<file path="src/rtl/mips_pipe_pkg.sv">
// Shared types and constants for the MIPS pipeline stages.
// Covers the memory-stage FSM, exception codes, writeback select and MEM/WB payload.
package mips_pipe_pkg;

  typedef enum logic {
    MEM_IDLE = 1'b0,
    MEM_WAIT = 1'b1
  } mem_state_e;

  localparam logic [1:0] EXC_NONE     = 2'd0;
  localparam logic [1:0] EXC_MISALIGN = 2'd1;
  localparam logic [1:0] EXC_BUSERR   = 2'd2;

  typedef enum logic [1:0] {
    WB_SEL_ALU  = 2'd0,
    WB_SEL_MEM  = 2'd1,
    WB_SEL_LINK = 2'd2
  } wb_sel_e;

  localparam int unsigned DEFAULT_TIMEOUT = 16;

  typedef struct packed {
    logic        valid;
    logic        reg_wr;
    logic [4:0]  rd;
    logic [31:0] data;
    logic [1:0]  exc;
  } memwb_t;

  // Link value outranks load data, which outranks the ALU result.
  function automatic wb_sel_e wb_select(input logic use_link, input logic mem_to_reg);
    if (use_link)        return WB_SEL_LINK;
    else if (mem_to_reg) return WB_SEL_MEM;
    else                 return WB_SEL_ALU;
  endfunction

endpackage

</file>
<file path="src/rtl/mem_stage_wb_pipe_reg.sv">
// MEM/WB pipeline register: a bubble is loaded on flush or while the stage stalls.
module wb_pipe_reg
  import mips_pipe_pkg::*;
(
  input  logic   clk,
  input  logic   reset,
  input  logic   clr,
  input  logic   bubble,
  input  memwb_t d,
  output memwb_t q
);

  memwb_t q_d;
  memwb_t q_q;

  always_comb begin
    q_d = d;
    if (clr || bubble) begin
      q_d = '0;
    end
  end

  always_ff @(posedge clk or negedge reset) begin
    if (!reset) begin
      q_q <= '0;
    end else begin
      q_q <= q_d;
    end
  end

  assign q = q_q;

endmodule

</file>
<file path="src/rtl/mem_stage.sv">
// MIPS memory-access stage: req/ack data-memory access with timeout, writeback
// select, MEM/WB register and forwarding outputs for the hazard unit.
module mem_stage
  import mips_pipe_pkg::*;
#(
  parameter int unsigned TIMEOUT_CYCLES = DEFAULT_TIMEOUT,
  parameter int unsigned TMO_W          = 5
) (
  input  logic        clk,
  input  logic        reset,
  input  logic        clr,
  input  logic        valid_i,
  input  logic        reg_wr_i,
  input  logic        mem_to_reg_i,
  input  logic        mem_wr_i,
  input  logic        use_link_reg_i,
  input  logic [4:0]  rd_i,
  input  logic [31:0] res_alu_i,
  input  logic [31:0] r_data_p2_i,
  input  logic [31:0] next_seq_pc_i,
  output logic        dmem_req,
  output logic        dmem_we,
  output logic [31:0] dmem_addr,
  output logic [31:0] dmem_wdata,
  input  logic        dmem_ack,
  input  logic [31:0] dmem_rdata,
  output logic        stall_o,
  output logic        fwd_reg_wr_o,
  output logic [4:0]  fwd_rd_o,
  output logic [31:0] fwd_data_o,
  output logic        fwd_is_load_o,
  output logic        valid_wb_o,
  output logic        reg_wr_wb_o,
  output logic [4:0]  rd_wb_o,
  output logic [31:0] wb_data_o,
  output logic [1:0]  exc_wb_o
);

  mem_state_e       state_q, state_d;
  logic [TMO_W-1:0] cnt_q, cnt_d;

  logic        access;
  logic        misalign;
  logic        in_wait;
  logic        req_raw;
  logic        timeout_hit;
  logic        stall_raw;
  logic [31:0] wb_data;
  memwb_t      memwb_d;
  memwb_t      memwb_q;

  always_comb begin
    access      = valid_i & (mem_to_reg_i | mem_wr_i);
    misalign    = access & (res_alu_i[1:0] != 2'b00);
    in_wait     = (state_q == MEM_WAIT);
    req_raw     = in_wait | (access & ~misalign);
    // An ack arriving on the final count still wins over the timeout.
    timeout_hit = in_wait & (cnt_q == TMO_W'(TIMEOUT_CYCLES)) & ~dmem_ack;
    stall_raw   = req_raw & ~dmem_ack & ~timeout_hit;
  end

  always_comb begin
    state_d = state_q;
    cnt_d   = cnt_q;
    unique case (state_q)
      MEM_IDLE: begin
        if (req_raw && !dmem_ack) begin
          state_d = MEM_WAIT;
          cnt_d   = TMO_W'(1);
        end
      end
      MEM_WAIT: begin
        if (dmem_ack || timeout_hit) begin
          state_d = MEM_IDLE;
          cnt_d   = '0;
        end else begin
          cnt_d = cnt_q + TMO_W'(1);
        end
      end
      default: begin
        state_d = MEM_IDLE;
        cnt_d   = '0;
      end
    endcase
  end

  always_ff @(posedge clk or negedge reset) begin
    if (!reset) begin
      state_q <= MEM_IDLE;
      cnt_q   <= '0;
    end else begin
      state_q <= state_d;
      cnt_q   <= cnt_d;
    end
  end

  always_comb begin
    unique case (wb_select(use_link_reg_i, mem_to_reg_i))
      WB_SEL_LINK: wb_data = next_seq_pc_i;
      WB_SEL_MEM:  wb_data = dmem_rdata;
      default:     wb_data = res_alu_i;
    endcase
  end

  always_comb begin
    memwb_d.valid  = valid_i;
    memwb_d.reg_wr = reg_wr_i & ~misalign & ~timeout_hit;
    memwb_d.rd     = rd_i;
    memwb_d.data   = wb_data;
    if (misalign) begin
      memwb_d.exc = EXC_MISALIGN;
    end else if (timeout_hit) begin
      memwb_d.exc = EXC_BUSERR;
    end else begin
      memwb_d.exc = EXC_NONE;
    end
  end

  wb_pipe_reg u_wb_pipe_reg (
    .clk    (clk),
    .reset  (reset),
    .clr    (clr),
    .bubble (stall_raw),
    .d      (memwb_d),
    .q      (memwb_q)
  );

  // Request and stall are withdrawn at once while reset is held, even mid-access.
  assign dmem_req   = reset & req_raw;
  assign stall_o    = reset & stall_raw;
  assign dmem_we    = mem_wr_i;
  assign dmem_addr  = {res_alu_i[31:2], 2'b00};
  assign dmem_wdata = r_data_p2_i;

  assign fwd_reg_wr_o  = valid_i & reg_wr_i;
  assign fwd_rd_o      = rd_i;
  assign fwd_data_o    = use_link_reg_i ? next_seq_pc_i : res_alu_i;
  assign fwd_is_load_o = valid_i & mem_to_reg_i;

  assign valid_wb_o  = memwb_q.valid;
  assign reg_wr_wb_o = memwb_q.reg_wr;
  assign rd_wb_o     = memwb_q.rd;
  assign wb_data_o   = memwb_q.data;
  assign exc_wb_o    = memwb_q.exc;

endmodule

</file>
<file path="config.mk">
export PLATFORM = ihp-sg13g2
export DESIGN_NAME = mem_stage
export DESIGN_NICKNAME = d
export VERILOG_FILES = /design/src/rtl/mips_pipe_pkg.sv /design/src/rtl/mem_stage_wb_pipe_reg.sv /design/src/rtl/mem_stage.sv
export SDC_FILE = /design/constraint.sdc
export NUM_CORES = 1
export LEC_CHECK = 0
export BUFFER_PORTS_ARGS = -buffer_cell sg13g2_buf_2
export CAP_MARGIN = 15
export CORE_MARGIN = 20
export CORE_UTILIZATION = 41
export DETAILED_ROUTE_END_ITERATION = 8
export GPL_ROUTABILITY_DRIVEN = 0
export GPL_TIMING_DRIVEN = 0
export MAX_ROUTING_LAYER = Metal4
export PLACE_DENSITY = 0.82
export SLEW_MARGIN = 40
export SYNTH_ARGS = -nofsm -noshare
export SYNTH_HDL_FRONTEND = slang
export SYNTH_SLANG_ARGS = --single-unit
</file>
<file path="constraint.sdc">
create_clock -name clk -period 1.05 [get_ports clk]
set_input_delay 0.0525 -clock clk [delete_from_list [all_inputs] [get_ports clk]]
set_output_delay 0.0525 -clock clk [all_outputs]
set_load 0.02 [all_outputs]
</file>
* Yosys cells after proc, flatten, opt, wreduce, memory -nomap -nowiden *
Cells that the tools add are included.

word-level totals
  bits of input ports = 142
  logic and storage cells = 49
  bits in registers = 47
  output and inout port bits = 147

operators by class
  equal/unequal tests = 4
  reduce and logical (&&, ||, !) cells = 5
  mux-type cells = 13
  add/sub/neg operators = 1
  bitwise operators = 19

operators with widths
  cell                 count
  $pmux 32 s2          1
  $mux 41              1
  $mux 32              1
  $and 1x1->1          13
  $mux 5               2
  $pmux 5 s2           1
  $mux 2               3
  $add 5x1->5 const B  1
  $eq 5x5->1 const B   1
  $not 1->1            4
  $mux 1               3
  $eq 2x1->1 const B   1
  $eq 2x2->1 const B   1
  $logic_or 1x1->1     2
  $ne 2x2->1 const B   1
  $or 1x1->1           2
  $pmux 1 s2           1
  $reduce_bool 2->1    1
  $logic_and 1x1->1    1
  $logic_not 1->1      1

* Depth between registers and ports, before layout *
Gate-level depths: netlist of run 1.

  depth after elaboration = 10
  mapped depth = 7
  depth with buffers taken out = 4

* Cells and area by module *
Synthesis of run 1 repeated with hierarchy kept, for this count alone.

second synthesis, totals
  cell total of the unflattened synthesis = 417
  area total of the unflattened synthesis = 5323.4 µm²

modules (own cells, without submodules)
  module       area each (µm²)  cells an instance  sequential area each (µm²)  times used
  mem_stage    2874.0           330                293.9                       1
  wb_pipe_reg  2449.4           87                 2008.5                      1

* Worst setup path after synthesis of run 1 *
No wires, ideal clock.

  path kind = register to register
  start point = reg state_q, in the netlist in_wait
  end point = reg u_wb_pipe_reg.q_q (netlist bit u_wb_pipe_reg.q[26])
  arrival = 0.843 ns
  data required time = 0.933 ns
  period minus slack after synthesis = 0.960 ns
  slack = 0.090 ns
  path buffers = 3
  stages on the path, launching flop included = 8
  library setup time = 0.117 ns
  path through = dfrbpq_1 buf_2 or4_1 o21ai_1 a21oi_2 buf_8 buf_8 and2_1

RTL lines
  what                    line                         RTL
  start, declared         mem_stage.sv:39              mem_state_e state_q, state_d;
  start signal, assigned  mem_stage.sv:92              state_q <= state_d;
  end signal, assigned    mem_stage_wb_pipe_reg.sv:27  q_q <= q_d;
  end, declared           mem_stage_wb_pipe_reg.sv:14  memwb_t q_q;

==> results of run 1 <==
## worst max-delay path, cell delays in order, from the launching register on
cell	delay, ps
dfrbpq_2	200
nor3_2	120
nand3b_1	120
buf_2	100
buf_1	70
buf_1	80
buf_1	80
and2_1	80
nor4_1	150
## cells by family (layout without fill, tap and decap cells)
| kind of cell | after synthesis | in the layout | share of synthesized area |
|---|---|---|---|
| AO/OA/AOI/OAI | 108 | 108 | 0.1814 |
| XOR/XNOR | 3 | 3 | 0.007987 |
| flip-flops | 47 | 47 | 0.4223 |
| other | 1 | 2 | 0.001331 |
| buffers and inverters | 129 | 454 | 0.1694 |
| multiplexers | 1 | 1 | 0.003328 |
| AND/OR/NAND/NOR | 132 | 132 | 0.2143 |
## layer usage
| metal | part of all wire | vias up | routed length [um] | global-route usage |
|---|---|---|---|---|
| Metal1 | - | 1967 | - | - |
| Metal2 | 0.52 | 1794 | 11270 | 0.2977 |
| Metal3 | 0.46 | 115 | 9968 | 0.1838 |
| Metal4 | 0.027 | 0 | 589 | 0.001344 |
| Metal5 | 0 | - | 0 | - |
## cells in the mapped netlist (all sizes together)
library cell / n / area share
dfrbpq: 47 / 0.42
xnor2: 2 / 0.0053
nand2: 36 / 0.048
nor2: 2 / 0.0027
a21oi: 34 / 0.058
nor3: 3 / 0.0063
a21o: 1 / 0.0023
o21ai: 73 / 0.12
xor2: 1 / 0.0027
mux2: 1 / 0.0033
nand3: 1 / 0.0017
nor4: 4 / 0.010
and2: 43 / 0.072
buf: 93 / 0.13
nand3b: 1 / 0.0023
inv: 36 / 0.036
nor2b: 35 / 0.059
nand4: 1 / 0.0020
nand2b: 4 / 0.0067
or2: 1 / 0.0017
or4: 1 / 0.0027
tielo: 1 / 0.0013
## through the flow
stage / TNS [ps] / utilization / power, uW / worst slack (ps) / cells
4_1_cts: -1166 / 0.6840 / 4636 / -74.78 / 736
3_3_place_gp: -273.9 / 0.6167 / 3763 / -39.14 / 675
6_report: -2009 / 0.6987 / 4686 / -93.98 / 747
3_5_place_dp: -13550 / 0.6340 / 3826 / -496.2 / 705
2_1_floorplan: 0 / - / 3256 / 90.46 / 422
5_1_grt: -4118 / 0.6987 / 4855 / -171.1 / 747
## what timing repair did
action,in CTS,in global routing
endpoints found under the setup margin,56,56
hold endpoints to repair,7,0
hold buffers,7,0
pin swaps,3,3
setup buffers,16,12
resized for setup,37,16
## flip-flops by register name, summed over array words and instances, names as in the netlist
register and cells:
u_wb_pipe_reg.q 41, cnt_q 5, in_wait 1
## path summary, 6_finish.rpt
check	to
min in group asynchronous	u_wb_pipe_reg.q[38]$_DFF_PN0_
hold / removal	u_wb_pipe_reg.q[40]$_DFF_PN0_
setup / recovery	u_wb_pipe_reg.q[0]$_DFF_PN0_
hold reg to reg	cnt_q[4]$_DFFE_PN0P_
max in group asynchronous	u_wb_pipe_reg.q[15]$_DFF_PN0_
setup reg to reg	u_wb_pipe_reg.q[0]$_DFF_PN0_
## area by class of cell
class / instances / share of cell area
Timing Repair Buffer: 317 / 0.3580
Multi-Input combinational cell: 244 / 0.2534
Tie cell: 2 / 0.001652
Inverter: 36 / 0.02251
Sequential cell: 47 / 0.2629
Buffer: 91 / 0.08610
Clock inverter: 1 / 0.0006195
Clock buffer: 9 / 0.01487
## where the power goes
| part | total, uW | internal, uW | switching [uW] |
|---|---|---|---|
| registers | 2630 | 2580 | 45.0 |
| logic | 1340 | 636 | 707 |
| clock network | 714 | 318 | 396 |
| total | 4690 | 3540 | 1150 |
==> flow_summary_export.csv, run 1 <==
group,metric,value,unit
grt,track_usage,0.1631,
detailed_routing,post_drt_wl_per_cell,29.22,um
clock_network,cts-root-buf,"buf_4",
outcome,status,"complete, but fails checks",
synthesis,yosysWarnings,1,
detailed_routing,drc,0,
layout,synthToLayoutAreaGrowth,61.16,%
synthesis,syn_area,0.005452,mm2
grt,grt-ovfl-total,0,
critical_path,arrival,1220,ps
clock_network,clk_pin_slew,50,ps
layout,insertedDiodeCount,0,
synthesis,ys_ff_latch,47,
critical_path,r2r_start,"cnt_q[2]$_DFFE_PN0P_",
critical_path,worstPathRequired,1130,ps
critical_path,endpoint_kind,"register",
layout,drive_gt1_frac,0.3936,
clock_network,cts.sinks,47,
clock_network,cts_buffer_depth,2,
floorplanning,die_area,0.02412,mm2
grt,grt_pass1_vias,3896,
sta,drv_slew,0,
critical_path,startpoint,"cnt_q[2]$_DFFE_PN0P_",
critical_path,rr_worst_depth,8,
sta,relSlewSlack,0.8623,
synthesis,syn_avg_cell_area,12.95,um2
clock_network,cts_tree,"done",
detailed_routing,vias,3876,
power_and_ir_drop,power_density,533.3,mW/mm2
floorplanning,start_util,0.4336,
critical_path,critPathKind,"register to register",
floorplanning,fp.coreArea,0.01258,mm2
clock_network,cts_buffers,9,
power_and_ir_drop,peakVddDrop,7.403,mV
floorplanning,fp.dieH,155.3,um
placed_design,portBuffers,253,
detailed_routing,ant_nets,0,
critical_path,start_kind,"register",
floorplanning,rows,29,
synthesis,ys_seq_area_frac,0.4223,
detailed_routing,first_pass_iters,4,
sta,final_hold_viol_count,0,
placed_design,place_area,0.007972,mm2
grt,grt_max_degree,9,
min_path,hp-class,"primary input to register",
flow_run,cap_violations,0,
power_and_ir_drop,leakagePower,0.3127,uW
detailed_routing,finalWirelength,21830,um
layout,layout_common_cells,"buf_2 (259), buf_1 (126), o21ai_1 (73)",
sta,drv_fanout,0,
sta,setup_viol,37,
critical_path,rrSetupSlack,-90,ps
outcome,violations,"setup timing",
detailed_routing,drt_iter0_drc,266,
sta,grt_setup_unrepaired,"true",
layout,fin_area,0.008787,mm2
min_path,hp-start,"valid_i",
floorplanning,io_pins,289,
layout,fin_nets,890,
sta,fin_crit_sh,1.090,
grt,grt_pass1_wl,30420,um
floorplanning,die_w,155.3,um
detailed_routing,viasPerCell,5.189,
layout,multi_input_area,0.002226,mm2
synthesis,synth_cell_types,28,
floorplanning,nWellTaps,0,
clock_network,clkLatencyLatePin,230,ps
placed_design,place_hpwl,17990,um
sta,fmax,874.1,MHz
sta,tightest_slew,345.3,ps
sta,whs,32.22,ps
sta,clock-skew-final,7.942,ps
sta,layout_min_cycle_time,1144,ps
layout,fill_cells,614,
min_path,hold_depth,2,
synthesis,synthCells,421,
layout,layout_commonest_cell,"buf_2",
layout,register_area,0.002310,mm2
grt,antenna_found_initial,0,
clock_network,cts_max_level,3,
sta,timing.final.ws_setup,-93.98,ps
critical_path,path_max_fanout,2,
(Power assumes the default switching activity.)
==> run 2, diff against run 1 <==
--- a/config.mk
+++ b/config.mk
@@ -18,3 +18,4 @@
 export SYNTH_ARGS = -nofsm -noshare
 export SYNTH_HDL_FRONTEND = slang
 export SYNTH_SLANG_ARGS = --single-unit
+export TNS_END_PERCENT = 20
==> flow_summary_export.csv, run 2 (synthesized netlist as in run 1, its figures left out) <==
group,metric,value,unit
sta,fmax,899.4,MHz
critical_path,crit_path_max_incr_delay,190,ps
sta,timing.final.ws_setup,-61.87,ps
outcome,status,"complete, but fails checks",
critical_path,cpMostUsedCell,"buf_1",
critical_path,startpoint,"cnt_q[2]$_DFFE_PN0P_",
sta,relSlewSlack,0.8686,
detailed_routing,vias,3848,
sta,layout_min_cycle_time,1112,ps
clock_network,cts.sinks,47,
detailed_routing,ant_nets,0,
clock_network,cts_buffers,9,
grt,grt_pass1_wl,30250,um
detailed_routing,drt_iter0_drc,225,
floorplanning,die_area,0.02412,mm2
sta,setup_viol,21,
placed_design,place_area,0.007972,mm2
detailed_routing,drc,0,
critical_path,path_max_fanout,2,
critical_path,worstPathRequired,1120,ps
floorplanning,nWellTaps,0,
grt,antenna_found_initial,0,
layout,synthToLayoutAreaGrowth,59.97,%
layout,insertedDiodeCount,0,
critical_path,crit_chain,"nor3_2, nand3b_1, buf_2, buf_1, buf_1, buf_1, and2_1, nor4_1",
sta,drv_fanout,0,
critical_path,arrival,1180,ps
clock_network,cts_tree,"done",
critical_path,start_kind,"register",
grt,grt_max_degree,9,
clock_network,clk_pin_slew,50,ps
sta,fin_tns_setup,-879.8,ps
flow_run,cap_violations,0,
min_path,hp-class,"primary input to register",
sta,drv_slew,0,
sta,clock-skew-final,9.082,ps
layout,layout_commonest_cell,"buf_2",
critical_path,critPathKind,"register to register",
clock_network,clkLatencyLatePin,230,ps
clock_network,cts-root-buf,"buf_4",
sta,final_hold_viol_count,0,
sta,tightest_slew,329.6,ps
sta,fin_crit_sh,1.059,
critical_path,cpMaxStageDelayCell,"dfrbpq_2",
detailed_routing,finalWirelength,21520,um
critical_path,endpoint_kind,"register",
critical_path,r2r_end,"u_wb_pipe_reg.q[0]$_DFF_PN0_",
floorplanning,start_util,0.4336,
layout,fill_cells,626,
layout,drive_gt1_frac,0.3922,
sta,grt_setup_unrepaired,"true",
layout,layout_common_cells,"buf_2 (260), buf_1 (126), o21ai_1 (73)",
detailed_routing,post_drt_wl_per_cell,28.80,um
power_and_ir_drop,leakagePower,0.3131,uW
layout,fin_area,0.008722,mm2
sta,whs,26.10,ps
detailed_routing,viasPerCell,5.151,
critical_path,rr_worst_depth,8,
clock_network,cts_buffer_depth,2,
detailed_routing,first_pass_iters,4,
placed_design,place_hpwl,17990,um
grt,track_usage,0.1622,
power_and_ir_drop,p_total,4658,uW
placed_design,portBuffers,253,
grt,grt-ovfl-total,0,
power_and_ir_drop,peakVddDrop,7.493,mV
outcome,violations,"setup timing",
layout,largest_reg_flops,41,
floorplanning,die_w,155.3,um
layout,fin_nets,890,
critical_path,endpoint,"u_wb_pipe_reg.q[0]$_DFF_PN0_",
floorplanning,rows,29,
power_and_ir_drop,power_density,534.1,mW/mm2
floorplanning,fp.coreArea,0.01258,mm2
clock_network,cts_max_level,3,
critical_path,rrSetupSlack,-60,ps
critical_path,r2r_start,"cnt_q[2]$_DFFE_PN0P_",
floorplanning,fp.dieH,155.3,um
floorplanning,io_pins,289,
grt,grt_pass1_vias,3914,
[run 2: worst min-delay path by stage]
| stage | from | end | slack, ps | cells after the start |
|---|---|---|---|---|
| after floorplan | clr | u_wb_pipe_reg.q[0]$_DFF_PN0_ | 110 | 1 |
| after global placement | clr | u_wb_pipe_reg.q[0]$_DFF_PN0_ | 190 | 2 |
| after detailed placement | clr | u_wb_pipe_reg.q[0]$_DFF_PN0_ | 190 | 2 |
| after CTS | valid_i | u_wb_pipe_reg.q[40]$_DFF_PN0_ | 10 | 2 |
| after global routing | valid_i | u_wb_pipe_reg.q[40]$_DFF_PN0_ | 10 | 2 |
| final | valid_i | u_wb_pipe_reg.q[40]$_DFF_PN0_ | 30 | 2 |
[run 2: stage by stage]
stage,worst slack (ps),util,cells
finish,-61.87,0.6936,747
floorplan,90.46,-,422
CTS,-74.78,0.6859,737
global route,-146.4,0.6936,747
detailed placement,-496.2,0.6340,705
global placement,-39.14,0.6167,675
[run 2: timing repair]
item / 4_1_cts / 5_1_grt
setup endpoints to repair: 56 / 58
resized for setup: 39 / 9
pin swaps: 3 / 3
hold buffers: 7 / 0
hold endpoints to repair: 7 / 0
setup buffers: 16 / 11
cloned: 0 / 0
[run 2: layout make-up]
| type | instances | area [um2] | share of cell area |
|---|---|---|---|
| repair buffers | 316 | 3065 | 0.3514 |
| flip-flops and latches | 47 | 2310 | 0.2648 |
| multi-input cells | 244 | 2219 | 0.2544 |
| plain buffers | 92 | 780.2 | 0.08945 |
| inverters | 36 | 197.8 | 0.02268 |
| clock buffers | 9 | 130.6 | 0.01498 |
| tie cells | 2 | 14.52 | 0.001664 |
| clock inverters | 1 | 5.443 | 0.0006241 |
[run 2: power breakdown]
group	switching, uW	internal (uW)
sequential	44.0	2580
clock	393	318
combinational	696	623
[run 2: routing by layer]
layer / wire [um] / share of wire / GRT usage
Metal2: 10890 / 0.51 / 0.2921
Metal3: 9838 / 0.46 / 0.1836
Metal4: 783 / 0.036 / 0.004031
Metal5: 0 / 0 / -
[run 2: critical path, delay by kind of cell, from the launching register on]
family	cells	cell delay (ps)
and+or+nand+nor	4	460
buffers and inverters	4	290
DFF	1	190
==> run 3, diff against run 2 <==
--- a/config.mk
+++ b/config.mk
@@ -8,12 +8,13 @@
 export BUFFER_PORTS_ARGS = -buffer_cell sg13g2_buf_2
 export CAP_MARGIN = 15
 export CORE_MARGIN = 20
-export CORE_UTILIZATION = 41
+export CORE_UTILIZATION = 37
+export CTS_CLUSTER_DIAMETER = 60
 export DETAILED_ROUTE_END_ITERATION = 8
 export GPL_ROUTABILITY_DRIVEN = 0
 export GPL_TIMING_DRIVEN = 0
 export MAX_ROUTING_LAYER = Metal4
-export PLACE_DENSITY = 0.82
+export PLACE_DENSITY = 0.75
 export SLEW_MARGIN = 40
 export SYNTH_ARGS = -nofsm -noshare
 export SYNTH_HDL_FRONTEND = slang
==> flow_summary_export.csv, run 3 (synthesized netlist as in run 1, its figures left out) <==
group,metric,value,unit
outcome,status,"complete, but fails checks",
outcome,violations,"setup timing",
grt,grt-ovfl-total,0,
placed_design,place_hpwl,17880,um
sta,layout_min_cycle_time,1172,ps
flow_run,cap_violations,0,
floorplanning,nWellTaps,0,
layout,fin_nets,884,
layout,layout_common_cells,"buf_2 (259), buf_1 (120), o21ai_1 (73)",
clock_network,cts_tree,"done",
sta,relSlewSlack,0.8721,
sta,tightest_slew,320.6,ps
clock_network,cts-root-buf,"buf_4",
power_and_ir_drop,leakagePower,0.4140,uW
layout,fin_area,0.008682,mm2
min_path,hold_depth,4,
critical_path,start_kind,"register",
grt,grt_pass1_vias,3978,
layout,layout_commonest_cell,"buf_2",
power_and_ir_drop,switchingPower,1141,uW
sta,final_hold_viol_count,0,
floorplanning,fp.dieH,161.4,um
floorplanning,io_pins,289,
power_and_ir_drop,p_clk_frac,0.156,
power_and_ir_drop,peakVddDrop,9.809,mV
power_and_ir_drop,sw_frac_of_total,0.2448,
sta,drv_fanout,0,
detailed_routing,viasPerCell,5.069,
grt,grt_pass1_wl,30710,um
layout,largest_reg_flops,41,
detailed_routing,drc,0,
detailed_routing,finalWirelength,21120,um
placed_design,place_area,0.007972,mm2
critical_path,path_max_fanout,2,
power_and_ir_drop,power_density,536.9,mW/mm2
critical_path,rr_worst_depth,9,
critical_path,critPathKind,"register to primary output",
detailed_routing,post_drt_wl_per_cell,28.51,um
floorplanning,die_area,0.02605,mm2
critical_path,worstPathRequired,1000,ps
clock_network,cts_buffer_depth,2,
power_and_ir_drop,p_total,4661,uW
clock_network,cts_buffers,9,
layout,fill_cells,761,
grt,grt_max_degree,9,
grt,antenna_found_initial,0,
detailed_routing,drt_iter0_drc,177,
clock_network,clkLatencyLatePin,230,ps
sta,drv_slew,0,
power_and_ir_drop,comb_power_share,0.280,
floorplanning,rows,31,
layout,synthToLayoutAreaGrowth,59.23,%
min_path,hp-class,"primary input to register",
clock_network,cts.sinks,47,
layout,insertedDiodeCount,0,
floorplanning,fp.coreArea,0.01417,mm2
sta,fmax,852.9,MHz
layout,multi_input_area,0.002226,mm2
floorplanning,start_util,0.3847,
grt,track_usage,0.1487,
layout,drive_gt1_frac,0.3941,
power_and_ir_drop,p_int,3520,uW
sta,timing.final.ws_setup,-122.5,ps
layout,register_area,0.002310,mm2
sta,fin_tns_setup,-3042,ps
sta,clock-skew-final,9.515,ps
detailed_routing,ant_nets,0,
critical_path,endpoint_kind,"primary output",
placed_design,portBuffers,253,
sta,fin_crit_sh,1.117,
floorplanning,die_w,161.4,um
critical_path,arrival,1120,ps
power_and_ir_drop,power_frac_seq,0.564,
detailed_routing,vias,3756,
sta,setup_viol,37,
detailed_routing,first_pass_iters,4,
sta,grt_setup_unrepaired,"true",
clock_network,cts_max_level,3,
clock_network,clk_pin_slew,50,ps
run 3: power by group through the flow:
stage | registers (uW) | logic (uW) | clock network (uW)
after floorplan | 2720 | 539 | 0
after global placement | 2660 | 1100 | 0
after detailed placement | 2670 | 1150 | 0
after CTS | 2620 | 1280 | 756
after global routing | 2630 | 1410 | 820
final | 2630 | 1300 | 728
run 3: final timing paths:
kind | from | end | slack (ps)
max in group asynchronous | reset | u_wb_pipe_reg.q[36]$_DFF_PN0_ | 570
min in group asynchronous | reset | u_wb_pipe_reg.q[5]$_DFF_PN0_ | 180
worst max register to register | cnt_q[2]$_DFFE_PN0P_ | u_wb_pipe_reg.q[27]$_DFF_PN0_ | -120
worst min register to register | cnt_q[4]$_DFFE_PN0P_ | cnt_q[4]$_DFFE_PN0P_ | 380
worst max-delay path | cnt_q[2]$_DFFE_PN0P_ | stall_o | -120
worst min-delay path | next_seq_pc_i[24] | u_wb_pipe_reg.q[26]$_DFF_PN0_ | 70
run 3: stage by stage:
stage | instances | util | setup slack, ps | hold slack (ps)
after floorplan | 422 | - | 90.46 | 113.2
after global placement | 675 | 0.5471 | -33.57 | 189.1
after detailed placement | 705 | 0.5625 | -463.2 | 190.6
after CTS | 739 | 0.6056 | -39.28 | 53.73
after global routing | 741 | 0.6125 | -209.7 | 57.22
final | 741 | 0.6125 | -122.5 | 65.30
run 3: timing repair:
| item | in CTS | in global routing |
|---|---|---|
| resized for setup | 33 | 12 |
| setup buffers | 17 | 2 |
| hold endpoints to repair | 8 | 0 |
| pin swaps | 3 | 4 |
| setup endpoints to repair | 56 | 58 |
| hold buffers | 8 | 0 |
| gates cloned | 0 | 0 |
run 3: routing by layer:
layer	wire (um)	share of wire	track usage	up-vias
Metal1	-	-	-	1950
Metal2	10700	0.51	0.2660	1681
Metal3	9711	0.46	0.1699	125
Metal4	712	0.034	0.003668	0
Metal5	0	0	-	-
run 3: area by class of cell:
class                           instances  area share
Inverter                               36     0.02257
Buffer                                 92     0.08966
Clock inverter                          1   0.0006270
Clock buffer                            9     0.01505
Multi-Input combinational cell        244      0.2564
Sequential cell                        47      0.2660
Tie cell                                2    0.001672
Timing Repair Buffer                  310      0.3480
run 3: worst max-delay path: stages (launching register included):
cell      delay [ps]
dfrbpq_2         200
nor3_2           120
nand3b_1         150
buf_2            120
mux2_1           120
and2_1           100
buf_8             80
